===== src/rtl/int_cntrl_block_pkg.sv =====
// Shared definitions for the interrupt controller: register offsets,
// reset vector values and the CPU-side register request bundle.
package int_cntrl_block_pkg;

  localparam int NUM_SRC_DEF = 4;
  localparam int WIN_WORDS   = 8;

  // Word offsets from BASE_ADDR
  localparam logic [2:0] OFF_CTRL = 3'd0;
  localparam logic [2:0] OFF_PEND = 3'd1;
  localparam logic [2:0] OFF_ISR  = 3'd2;
  localparam logic [2:0] OFF_VEC0 = 3'd4;

  localparam logic [15:0] VEC_RST_BASE = 16'h0010;
  localparam logic [15:0] VEC_RST_STEP = 16'h0004;

  typedef struct packed {
    logic        we;
    logic [15:0] addr;
    logic [15:0] wdata;
  } mm_req_t;

  // Reset value of the ISR vector for source n
  function automatic logic [15:0] vec_rst(input int n);
    return VEC_RST_BASE + VEC_RST_STEP * 16'(n);
  endfunction

endpackage


===== src/rtl/int_cntrl_block_prio_enc.sv =====
// Fixed-priority encoder: lowest set request index wins.
module int_prio_enc #(
  parameter int N  = 4,
  parameter int IW = (N > 1) ? $clog2(N) : 1
) (
  input  logic [N-1:0]  req,
  output logic [N-1:0]  grant,
  output logic [IW-1:0] idx,
  output logic          any
);

  // Scan high to low so the last hit (lowest index) is the one that sticks
  always_comb begin
    grant = '0;
    idx   = '0;
    any   = |req;
    for (int i = N - 1; i >= 0; i--) begin
      if (req[i]) begin
        grant    = '0;
        grant[i] = 1'b1;
        idx      = IW'(i);
      end
    end
  end

endmodule


===== src/rtl/int_cntrl_block.sv =====
// Interrupt controller: edge-detects the request lines into PEND, dispatches
// one enabled source at a time (no nesting) to the CPU with its ISR vector,
// and exposes CTRL/PEND/ISR/VEC registers through a memory-mapped window.
// rst_n is active-high despite the name.
module int_cntrl_block
  import int_cntrl_block_pkg::*;
#(
  parameter logic [15:0] BASE_ADDR = 16'hC000,
  parameter int          NUM_SRC   = NUM_SRC_DEF  // register map fits at most 4
) (
  input  logic               clk,
  input  logic               rst_n,
  input  logic [NUM_SRC-1:0] int_src,
  input  logic               stall_IM_ID,
  input  logic [15:0]        mm_addr,
  input  logic               mm_we,
  input  logic [15:0]        mm_wdata,
  output logic [15:0]        mm_rdata,
  output logic               int_occurred,
  output logic [15:0]        int_vec
);

  localparam int IW = (NUM_SRC > 1) ? $clog2(NUM_SRC) : 1;

  mm_req_t req;
  assign req = '{we: mm_we, addr: mm_addr, wdata: mm_wdata};

  logic [15:0] off_full;
  logic        in_win;
  logic [2:0]  off;

  assign off_full = req.addr - BASE_ADDR;
  assign in_win   = off_full < 16'(WIN_WORDS);
  assign off      = off_full[2:0];

  logic               wr_ctrl, wr_pend, wr_eoi;
  logic [NUM_SRC-1:0] wr_vec;

  assign wr_ctrl = req.we & in_win & (off == OFF_CTRL);
  assign wr_pend = req.we & in_win & (off == OFF_PEND);
  assign wr_eoi  = req.we & in_win & (off == OFF_ISR);

  // State
  logic [NUM_SRC-1:0]       src_s, src_d;   // sampled request, and one cycle older
  logic                     gie;
  logic [NUM_SRC-1:0]       ien, pend, isr;
  logic                     busy;
  logic [NUM_SRC-1:0][15:0] vec;

  // Per-source vector registers
  for (genvar g = 0; g < NUM_SRC; g++) begin : g_vec
    assign wr_vec[g] = req.we & in_win & (off == OFF_VEC0 + 3'(g));

    // Software-loadable ISR address, reset to its default slot
    always_ff @(posedge clk or posedge rst_n) begin
      if (rst_n)          vec[g] <= vec_rst(g);
      else if (wr_vec[g]) vec[g] <= req.wdata;
    end
  end

  // Dispatch selection
  logic [NUM_SRC-1:0] cand, grant, rise;
  logic [IW-1:0]      gidx;
  logic               any, disp;

  assign cand = pend & ien;
  assign rise = src_s & ~src_d;

  int_prio_enc #(.N(NUM_SRC), .IW(IW)) u_prio (
    .req   (cand),
    .grant (grant),
    .idx   (gidx),
    .any   (any)
  );

  // An EOI write in the same cycle defers dispatch by one cycle
  assign disp = gie & ~busy & ~stall_IM_ID & any & ~wr_eoi;

  // Edge detect, pending/in-service bookkeeping and registered dispatch outputs
  always_ff @(posedge clk or posedge rst_n) begin
    if (rst_n) begin
      src_s        <= '0;
      src_d        <= '0;
      gie          <= 1'b0;
      ien          <= '0;
      pend         <= '0;
      isr          <= '0;
      busy         <= 1'b0;
      int_occurred <= 1'b0;
      int_vec      <= '0;
    end else begin
      src_s <= int_src;
      src_d <= src_s;
      // New edges are OR-ed in last so a hardware set beats any clear
      pend  <= (pend & ~(wr_pend ? req.wdata[NUM_SRC-1:0] : '0)
                     & ~(disp ? grant : '0)) | rise;
      if (wr_ctrl) begin
        gie <= req.wdata[15];
        ien <= req.wdata[NUM_SRC-1:0];
      end
      int_occurred <= disp;
      if (disp) begin
        int_vec <= vec[gidx];
        isr     <= grant;
        busy    <= 1'b1;
      end else if (wr_eoi) begin
        isr  <= '0;
        busy <= 1'b0;
      end
    end
  end

  // Register window read mux; offset 3 and unused VEC slots read zero
  always_comb begin
    mm_rdata = '0;
    if (in_win) begin
      case (off)
        OFF_CTRL: mm_rdata = {gie, 15'(ien)};
        OFF_PEND: mm_rdata = 16'(pend);
        OFF_ISR:  mm_rdata = {busy, 15'(isr)};
        default:  if (off[2] && (int'(off[1:0]) < NUM_SRC)) mm_rdata = vec[off[1:0]];
      endcase
    end
  end

endmodule


===== config.mk =====
export PLATFORM = ihp-sg13g2
export DESIGN_NAME = int_cntrl_block
export DESIGN_NICKNAME = d
export VERILOG_FILES = /design/src/rtl/int_cntrl_block_pkg.sv /design/src/rtl/int_cntrl_block_prio_enc.sv /design/src/rtl/int_cntrl_block.sv
export SDC_FILE = /design/constraint.sdc
export NUM_CORES = 1
export LEC_CHECK = 0
export BUFFER_PORTS_ARGS = -buffer_cell sg13g2_buf_2
export CAP_MARGIN = 40
export CORE_MARGIN = 20
export CORE_UTILIZATION = 28
export CTS_CLUSTER_SIZE = 4
export DETAILED_ROUTE_END_ITERATION = 10
export GPL_TIMING_DRIVEN = 0
export PLACE_DENSITY_LB_ADDON = 0.05
export SYNTH_ARGS = -nofsm -noshare
export SYNTH_HDL_FRONTEND = slang
export SYNTH_SLANG_ARGS = --single-unit

===== constraint.sdc =====
create_clock -name clk -period 2.3 [get_ports clk]
set_clock_uncertainty 0.2 [all_clocks]
set_input_delay 0.115 -clock clk [delete_from_list [all_inputs] [get_ports clk]]
set_output_delay 0.115 -clock clk [all_outputs]
set_load 0.03 [all_outputs]

==> results of run 1 <==
==> area by class of cell <==
class                   instances  area, um2
clock buffers                  17        749
repair buffers                143       1430
flip-flops and latches        103       5050
inverters                      44        240
fillers                      2160      21700
clock inverters                 9       49.0
plain buffers                  33        446
multi-input cells             298       3870
==> cell usage in the layout, fill, tap and decap left out, types with 13 or more instances in the layout <==
cell             n
a22oi_1         18
buf_1           51
buf_16          17
buf_2           85
dfrbpq_1       103
dlygate4sd3_1   29
inv_1           53
mux2_1          72
mux4_1          16
nand2_1         45
nand2b_1        19
nor2_1          13
o21ai_1         59
==> power by group <==
| part | switching [uW] | internal (uW) | total (uW) |
|---|---|---|---|
| clock | 560 | 1050 | 1620 |
| sequential | 1.40 | 2330 | 2330 |
| combinational | 79.9 | 85.3 | 165 |
==> registers in the layout, indices dropped and copies added (netlist names) <==
| signal | flops |
|---|---|
| vec | 64 |
| int_vec | 16 |
| ien | 4 |
| isr | 4 |
| pend | 4 |
| src_d | 4 |
| src_s | 4 |
| busy | 1 |
| gie | 1 |
| int_occurred | 1 |
==> final timing paths <==
check	from	to	slack, ns	cells after the start
setup / recovery	mm_addr[6]	vec[32]	0.18	10
hold reg to reg	src_s[3]	src_d[3]	0.006	0
min in group asynchronous	rst_n	vec[34]	0.11	3
setup reg to reg	pend[0]	int_vec[0]	0.28	9
hold / removal	src_s[3]	src_d[3]	0.006	0
max in group asynchronous	rst_n	vec[23]	1.21	5
==> timing repair <==
| action | CTS | global route |
|---|---|---|
| endpoints found under the hold margin | 80 | 0 |
| setup endpoints to repair | 1 | 7 |
| resized for setup | 1 | 1 |
| hold buffers | 29 | 0 |
==> cells by family (layout without fill, tap and decap cells) <==
| family | count (synthesis) | after routing | synth area share (%) |
|---|---|---|---|
| AO/OA/AOI/OAI | 88 | 88 | 8.87 |
| multiplexers | 88 | 88 | 20.0 |
| AND/OR/NAND/NOR | 122 | 122 | 11.5 |
| buffers and inverters | 77 | 246 | 7.14 |
| flip-flops | 103 | 103 | 52.6 |
==> per-layer routing <==
layer   vias to the layer above  GRT usage [%]
Metal4                        0          0.233
Metal5                        -              0
Metal1                     2082              -
Metal2                     1957           15.6
Metal3                       41           11.3
==> stage by stage <==
| stage | hold WS, ns | worst slack, ns | setup TNS (ns) | power (uW) |
|---|---|---|---|---|
| detailed placement | 0.00151 | -0.0313 | -0.0431 | 2490 |
| finish | 0.00562 | 0.184 | 0 | 4110 |
| global route | 0.0108 | 0.000915 | 0 | 4220 |
| CTS | 0.00133 | 0.101 | 0 | 4150 |
| global placement | -0.000158 | -0.979 | -94.87 | 2490 |
| floorplan | -0.0528 | 0.00537 | 0 | 2430 |
==> flow_metrics.py, run 1 <==
metrics = {
    "drt": {
        "wl_metal2_um": 13000,
        "avgViaCountPerCell": 6.31,
        "ant_nets": 0,
        "totalWireLength_um": 25000,
        "route.detailed.drc": 0,
        "wl_metal3_um": 11600,
        "routed-wl-metal4_um": 406,
        "post_drt_wl_per_cell_um": 38.7,
        "drt-initial-drc-count": 122,
        "first_pass_iters": 4,
        "dr.max_layer_used": "Metal4",
        "routed-via-count": 4080,
    },
    "global_routing": {
        "grt_max_degree": 17,
        "track_usage_pct": 6.67,
        "grt_pass1_vias": 4488,
        "antenna_found_initial": 0,
        "grt_first_pass_wirelength_um": 36300,
        "overflow": 0,
    },
    "timing": {
        "drv_fanout": 1,
        "setup_violations": 0,
        "rsz0062_at_grt": "no",
        "finalCritPeriodShare_pct": 92.0,
        "max_slew_margin_pct": 81.2,
        "timing.fmax_mhz": 473,
        "fin_crit_ns": 2.12,
        "worstMarginPinSlew_ns": 0.472,
        "timing_hold_violations_final": 0,
        "slew_viol_final": 0,
    },
    "synthesis": {
        "yosysUniqueCellTypes": 31,
        "synth_top_cell_by_area": "dfrbpq_1",
        "synth_seq_area_share_pct": 52.6,
        "netlist.area_leader.share_pct": 52.6,
        "synthesis.area_mm2": 0.00960,
        "synth_fp_nets": 518,
        "synth_most_common_cell": "dfrbpq_1",
        "synthTopCellsByArea": "dfrbpq_1 53%, mux2_1 14%, mux4_1 6.3%",
        "yosysWarnings": 1,
        "netlist_instances": 478,
        "syn_avg_cell_area_um2": 20.1,
        "synthFlopType": "dfrbpq_1",
        "synth-seq-cells": 103,
        "synthTopCellsByCount": "103 x dfrbpq_1, 72 x mux2_1, 59 x o21ai_1, 45 x nand2_1, 44 x inv_1",
    },
    "setup_path": {
        "cp-end-kind": "register",
        "crit_arrival_ns": 2.10,
        "cp.required_ns": 2.28,
        "crit_family": "buffers and inverters",
        "cp_max_fo": 8,
        "crit_type": "input port to register",
        "start_kind": "input port",
        "cp.buffers_inverters": 6,
        "crit_path_top_delay_cell": "dlygate4sd3_1",
        "slowest_delay_ns": 0.36,
        "path_cells": "dlygate4sd3_1 > buf_2 > nor4_2 > nand2_2 > nor4_1 > buf_2 > buf_1 > buf_8 > buf_1 > mux2_1",
    },
    "floorplan": {
        "ios": 73,
        "dieHeight_um": 225,
        "n_tap_cell": 0,
        "rows": 48,
        "die_w_um": 225,
        "core_mm2": 0.0335,
        "fp.dieArea_mm2": 0.0507,
        "initial_core_util_pct": 28.6,
    },
    "cts": {
        "h-tree-depth": 4,
        "clockRootBuffer": "buf_8",
        "clock_path_buffers": 2,
        "postCtsSetupRepairBufs": 0,
        "clk_pin_slew_worst_paths_ns": 0.03,
        "cts_sinks": 103,
        "cts_buffers": 17,
        "cts_tree": "built",
        "clk_latency_ns": 0.30,
    },
    "final_layout": {
        "fin_util_pct": 35.3,
        "areaGrowthSynthToFinish_pct": 23.2,
        "design_area_mm2": 0.0118,
        "layout.nets": 680,
        "drive_gt1_share_pct": 19.5,
        "fin_cells": 647,
        "n_antenna_cell": 0,
    },
    "pwr": {
        "irDropWorstVdd_v": 0.00510,
        "p_per_area_mw_per_mm2": 347,
        "leakage_uw": 1.43,
    },
    "placement": {
        "io_buffers": 70,
        "hpwl_um": 18900,
        "post_dp_cell_area_mm2": 0.0106,
        "place_congestion": 0.486,
        "dp.cells": 592,
    },
    "run": {
        "cap_violations": 0,
    },
    "worst_hold_path": {
        "hp-class": "register to register",
    },
    "status": {
        "outcome": "complete, but fails checks",
        "violations": "max-fanout violations",
    },
}
Power figures use the tool's default switching activity.
==> run 2: changes to the inputs <==
ABC_AREA = 1   (was not set)
==> run 2 against run 1 <==
Compared with the run above:
- the flow still finishes with violations (max-fanout violations)
- worst setup slack better by 0.20 ns
- clock power barely moved
- combinational power increased by 92%
- wire length is 18% higher
- critical path depth up 1
- sequential cell count did not move
- utilization increased by 0.11 points
- total power rose by 6.9%
- synthesized cell count up 46%
- global-route usage rose by 0.70 points
- via count rose by 28%
- largest cell class unchanged
- register-to-register slack gained 0.10 ns
==> flow_metrics.py, run 2 <==
metrics = {
    "final_layout": {
        "top_regs": "vec x64, int_vec x16",
        "mostFrequentLayoutCells": "216 x nand2_1, 108 x nand3_1, 103 x dfrbpq_1",
        "areaGrowthSynthToFinish_pct": 21.8,
        "drive_gt1_share_pct": 21.3,
        "largest_reg_flops": 64,
        "n_antenna_cell": 0,
        "top_register": "vec",
        "layout.nets": 908,
        "seq_area_mm2": 0.00505,
        "multi_input_area_mm2": 0.00441,
        "layout_commonest_cell": "nand2_1",
        "fillers": 2348,
    },
    "setup_path": {
        "crit_path_top_delay_cell": "buf_1",
        "worstSetupStartpoint": "mm_addr[0]",
        "cp_max_fo": 8,
        "crit_type": "input port to output pin",
        "crit_arrival_ns": 1.60,
        "rr_startpoint": "pend[1]",
        "cp.required_ns": 1.99,
        "cp-end-kind": "output pin",
        "path_cells": "buf_2 > inv_1 > nand2_2 > inv_1 > buf_2 > buf_1 > buf_2 > buf_1 > a22oi_1 > a21oi_1 > buf_2",
        "crit_top_cell": "buf_2",
        "start_kind": "input port",
        "slowest_delay_ns": 0.25,
        "regToRegSetupSlack_ns": 0.38,
    },
    "drt": {
        "ant_nets": 0,
        "wl_metal2_um": 15200,
        "avgViaCountPerCell": 5.97,
        "drt-initial-drc-count": 200,
        "routed-via-count": 5228,
        "wl_metal3_um": 14100,
        "routed-wl-metal4_um": 387,
        "totalWireLength_um": 29700,
        "route.detailed.drc": 0,
        "post_drt_wl_per_cell_um": 33.9,
        "first_pass_iters": 4,
    },
    "timing": {
        "timing_hold_violations_final": 0,
        "worstMarginPinSlew_ns": 0.331,
        "setup_slack_ns": 0.380,
        "rsz0062_at_grt": "no",
        "drv_fanout": 1,
        "setup_violations": 0,
        "slew_viol_final": 0,
        "finalCritPeriodShare_pct": 83.5,
        "setup_tns_ns": 0,
        "fin_crit_ns": 1.92,
        "timing.fmax_mhz": 521,
        "max_slew_margin_pct": 86.8,
    },
    "status": {
        "outcome": "complete, but fails checks",
        "violations": "max-fanout violations",
    },
    "cts": {
        "cts_sinks": 103,
        "cts_tree": "built",
        "clockRootBuffer": "buf_8",
        "clock_path_buffers": 2,
        "clk_pin_slew_worst_paths_ns": 0.03,
        "cts_buffers": 17,
        "postCtsSetupRepairBufs": 0,
        "clk_latency_ns": 0.30,
        "h-tree-depth": 4,
    },
    "synthesis": {
        "yosysUniqueCellTypes": 25,
        "synth_seq_area_share_pct": 49.1,
        "synthFlopType": "dfrbpq_1",
        "synth-seq-cells": 103,
        "netlist_instances": 696,
        "yosysWarnings": 1,
        "synth_top_cell_by_area": "dfrbpq_1",
        "synth_fp_nets": 736,
        "synthTopCellsByCount": "216 x nand2_1, 108 x nand3_1, 103 x dfrbpq_1, 48 x nand2_2, 41 x inv_1",
        "synthTopCellsByArea": "dfrbpq_1 49%, nand2_1 15%, nand3_1 9.5%",
        "netlist.area_leader.share_pct": 49.1,
        "synth_most_common_cell": "nand2_1",
        "syn_avg_cell_area_um2": 14.8,
        "synthesis.area_mm2": 0.0103,
    },
    "placement": {
        "hpwl_um": 23100,
        "io_buffers": 72,
        "place_congestion": 0.525,
        "pre_cts_ws_ns": 0.257,
    },
    "floorplan": {
        "rows": 49,
        "initial_core_util_pct": 29.1,
        "dieHeight_um": 232,
        "n_tap_cell": 0,
        "fp.dieArea_mm2": 0.0537,
        "ios": 73,
        "core_mm2": 0.0354,
        "die_w_um": 232,
    },
    "global_routing": {
        "grt_first_pass_wirelength_um": 43400,
        "antenna_found_initial": 0,
        "overflow": 0,
        "grt_pass1_vias": 5651,
        "track_usage_pct": 7.37,
        "grt_max_degree": 17,
    },
    "run": {
        "cap_violations": 0,
    },
    "pwr": {
        "irDropWorstVdd_v": 0.00908,
        "p_per_area_mw_per_mm2": 351,
        "leakage_uw": 1.49,
    },
    "worst_hold_path": {
        "min_from": "src_s[2]",
        "hp-class": "register to register",
    },
}
## run 2: cell types whose count changed after synthesis, moves of 14 or more
cell / before / now
mux2_1: 72 / 0
nand3_1: 3 / 108
nand2_1: 45 / 216
a21oi_1: 7 / 32
a22oi_1: 18 / 33
o21ai_1: 59 / 5
mux4_1: 16 / 0
nand2b_1: 19 / 5
nand2_2: 3 / 48
## run 2: area by class of cell
cell class	count	share of cell area (%)
Multi-Input combinational cell	508	35.2
Buffer	42	4.74
Sequential cell	103	40.3
Inverter	43	1.90
Clock buffer	17	5.98
Timing Repair Buffer	153	11.5
Clock inverter	9	0.391
## run 2: through the flow
stage	area (um2)	instances	utilization (%)	power [uW]	hold WS, ns
2_1_floorplan	10300	696	-	2640	-0.0528
3_3_place_gp	10900	768	30.9	2770	-0.00213
3_5_place_dp	11400	827	32.1	2780	-0.00334
4_1_cts	12500	875	35.4	4430	0.0103
5_1_grt	12500	875	35.4	4520	0.0177
6_report	12500	875	35.4	4390	0.00756
## run 2: cells by family after synthesis
logic type             share of synthesized area, %
AOI/OAI and AO/OA                              7.94
buffers and inverters                          8.08
DFF                                            49.1
and+or+nand+nor                                34.9
## run 2: path summary, 6_finish.rpt
path,end,cells past startpoint
worst max-delay path,mm_rdata[14],11
worst min-delay path,src_d[2],0
worst max register to register,int_vec[3],10
worst min register to register,src_d[2],0
max in group asynchronous,vec[51],5
min in group asynchronous,vec[49],4
## run 2: what timing repair did
action | in CTS | in global routing
gates resized for setup | 0 | 0
hold buffers | 22 | 0
hold endpoints to repair | 79 | 0
endpoints found under the setup margin | 0 | 0
## run 2: where the power goes
part           switching (uW)  internal (uW)
registers                13.0           2450
clock network             559           1050
logic                     206            111
## run 2: layer usage
| metal | global-route usage (%) | part of all wire [%] |
|---|---|---|
| Metal5 | 0 | 0.037 |
| Metal4 | 0 | 1.3 |
| Metal3 | 12.9 | 47 |
| Metal2 | 17.0 | 51 |
## run 2: worst max-delay path, delay by kind of cell
family | cells | cell delay [ns]
compound gates | 2 | 0.22
simple gates | 1 | 0.06
buf+inv | 8 | 1.20
==> run 3: changes to the inputs <==
clock period = 1.8 ns   (was 2.3 ns; I/O delays follow)
==> run 3 against run 2 <==
Compared with the run above:
- the flow still finishes with violations (max-fanout violations)
- non-clock buffer count up 11
- critical path depth up 1
- first-iteration DRC count up 9.0%
- worst setup slack worse by 0.25 ns
- via count up 1.8%
- sequential cell count unchanged
- clock-buffer cell count unchanged
- wire length up 1.9%
- sequential power up 28%
- worst hold slack worse by 0.0020 ns
- total power up 28%
- utilization up 0.41 points
- critical path type is now register to register
==> flow_metrics.py, run 3 (synthesized netlist as in run 2, its figures left out) <==
metrics = {
    "floorplan": {
        "fp.dieArea_mm2": 0.0537,
        "initial_core_util_pct": 29.1,
        "rows": 49,
        "dieHeight_um": 232,
        "ios": 73,
        "n_tap_cell": 0,
        "die_w_um": 232,
        "core_mm2": 0.0354,
    },
    "setup_path": {
        "cp_max_fo": 8,
        "worstReg2RegEnd": "int_vec[4]",
        "path_cells": "nand2_1 > nand2_1 > inv_1 > nor2_2 > buf_8 > buf_4 > buf_2 > buf_2 > buf_2 > nand3_1 > nand2_1 > nand2_1",
        "slowest_delay_ns": 0.20,
        "rr_startpoint": "ien[3]",
        "crit_top_cell": "nand2_1",
        "ff2ff_path_depth": 12,
        "start_kind": "register",
        "regToRegSetupSlack_ns": 0.13,
        "crit_arrival_ns": 1.65,
        "crit_path_top_delay_cell": "dfrbpq_1",
        "crit_type": "register to register",
        "cp_num_cells": 12,
        "cp.buffers_inverters": 6,
        "cp.required_ns": 1.79,
        "cp-end-kind": "register",
        "crit_family": "buffers and inverters",
    },
    "timing": {
        "timing_hold_violations_final": 0,
        "setup_tns_ns": 0,
        "finalCritPeriodShare_pct": 92.6,
        "max_slew_margin_pct": 85.6,
        "slew_viol_final": 0,
        "drv_fanout": 1,
        "timing.fmax_mhz": 600,
        "rsz0062_at_grt": "yes",
        "setup_violations": 0,
        "fin_crit_ns": 1.67,
        "worstMarginPinSlew_ns": 0.361,
    },
    "global_routing": {
        "grt_first_pass_wirelength_um": 44200,
        "grt_pass1_vias": 5787,
        "antenna_found_initial": 0,
        "overflow": 0,
        "track_usage_pct": 7.56,
        "grt_max_degree": 17,
    },
    "drt": {
        "avgViaCountPerCell": 6.01,
        "wl_metal3_um": 14100,
        "first_pass_iters": 4,
        "totalWireLength_um": 30200,
        "ant_nets": 0,
        "route.detailed.drc": 0,
        "routed-wl-metal4_um": 726,
        "wl_metal2_um": 15400,
        "post_drt_wl_per_cell_um": 34.1,
        "drt-initial-drc-count": 218,
        "routed-via-count": 5322,
    },
    "cts": {
        "cts_buffers": 17,
        "clk_latency_ns": 0.30,
        "cts_sinks": 103,
        "clockRootBuffer": "buf_8",
        "cts_tree": "built",
        "h-tree-depth": 4,
        "clk_pin_slew_worst_paths_ns": 0.03,
        "clock_path_buffers": 2,
    },
    "final_layout": {
        "drive_gt1_share_pct": 23.3,
        "layout.nets": 919,
        "top_register": "vec",
        "mostFrequentLayoutCells": "216 x nand2_1, 108 x nand3_1, 105 x buf_2",
        "areaGrowthSynthToFinish_pct": 23.2,
        "largest_reg_flops": 64,
        "n_antenna_cell": 0,
        "layout_commonest_cell": "nand2_1",
        "top_regs": "vec x64, int_vec x16",
    },
    "run": {
        "cap_violations": 0,
    },
    "status": {
        "violations": "max-fanout violations",
        "outcome": "complete, but fails checks",
    },
    "worst_hold_path": {
        "whs_path_depth": 0,
        "holdPathEnd": "src_d[3]",
        "hp-class": "register to register",
        "min_from": "src_s[3]",
    },
    "pwr": {
        "irDropWorstVdd_v": 0.00655,
        "p_per_area_mw_per_mm2": 444,
        "finalPower_uw": 5630,
        "leakage_uw": 1.48,
    },
    "placement": {
        "place_congestion": 0.523,
        "hpwl_um": 23200,
        "io_buffers": 72,
    },
}
## run 3: cell types whose count changed in the layout (fill, tap and decap cells not counted), sizes merged
cell and delta:
buf +11
## run 3: worst max-delay path by stage
| stage | startpoint | to | slack, ns |
|---|---|---|---|
| after floorplan | rst_n | busy | 0.40 |
| final | ien[3] | int_vec[4] | 0.13 |
| after CTS | ien[3] | int_vec[1] | 0.03 |
| after detailed placement | mm_addr[14] | vec[19] | -0.21 |
| after global routing | ien[3] | int_vec[2] | -0.009 |
| after global placement | rst_n | vec[39] | -0.15 |
## run 3: area by class of cell
| cell class | instances | area [um2] |
|---|---|---|
| sequential | 103 | 5050 |
| timing repair buffer | 164 | 1580 |
| multi-input combinational | 508 | 4410 |
| inverter | 43 | 240 |
| buffer | 42 | 593 |
| clock inverter | 9 | 49.0 |
| clock buffer | 17 | 749 |
| fill | 2357 | 22700 |
## run 3: power breakdown
group          internal, uW  switching (uW)  total (uW)
sequential             3130            16.0        3150
clock                  1350             718        2070
combinational           155             262         417
total                  4630             996        5630
## run 3: what timing repair did
| action | 4_1_cts | 5_1_grt |
|---|---|---|
| setup endpoints to repair | 13 | 24 |
| gates resized for setup | 7 | 8 |
| hold endpoints to repair | 82 | 0 |
| pin swaps | 1 | 3 |
| setup buffers | 3 | 8 |
| hold buffers | 22 | 0 |
## run 3: metal layers
| metal | up-vias | global-route usage, % | part of all wire, % |
|---|---|---|---|
| Metal3 | 98 | 12.9 | 47 |
| Metal5 | - | 0 | 0.073 |
| Metal2 | 2488 | 17.6 | 51 |
| Metal4 | 4 | 0.202 | 2.4 |
| Metal1 | 2732 | - | - |
## run 3: per-stage QoR
step	setup WS, ns	instances	hold slack, ns	utilization [%]	instance area (um2)
after floorplan	0.401	696	-0.0778	-	10300
after global placement	-0.153	768	-0.0190	30.9	10900
after detailed placement	-0.208	827	-0.0183	32.1	11400
after CTS	0.0341	878	0.00810	35.5	12600
after global routing	-0.00928	886	0.0172	35.8	12700
final	0.132	886	0.00560	35.8	12700
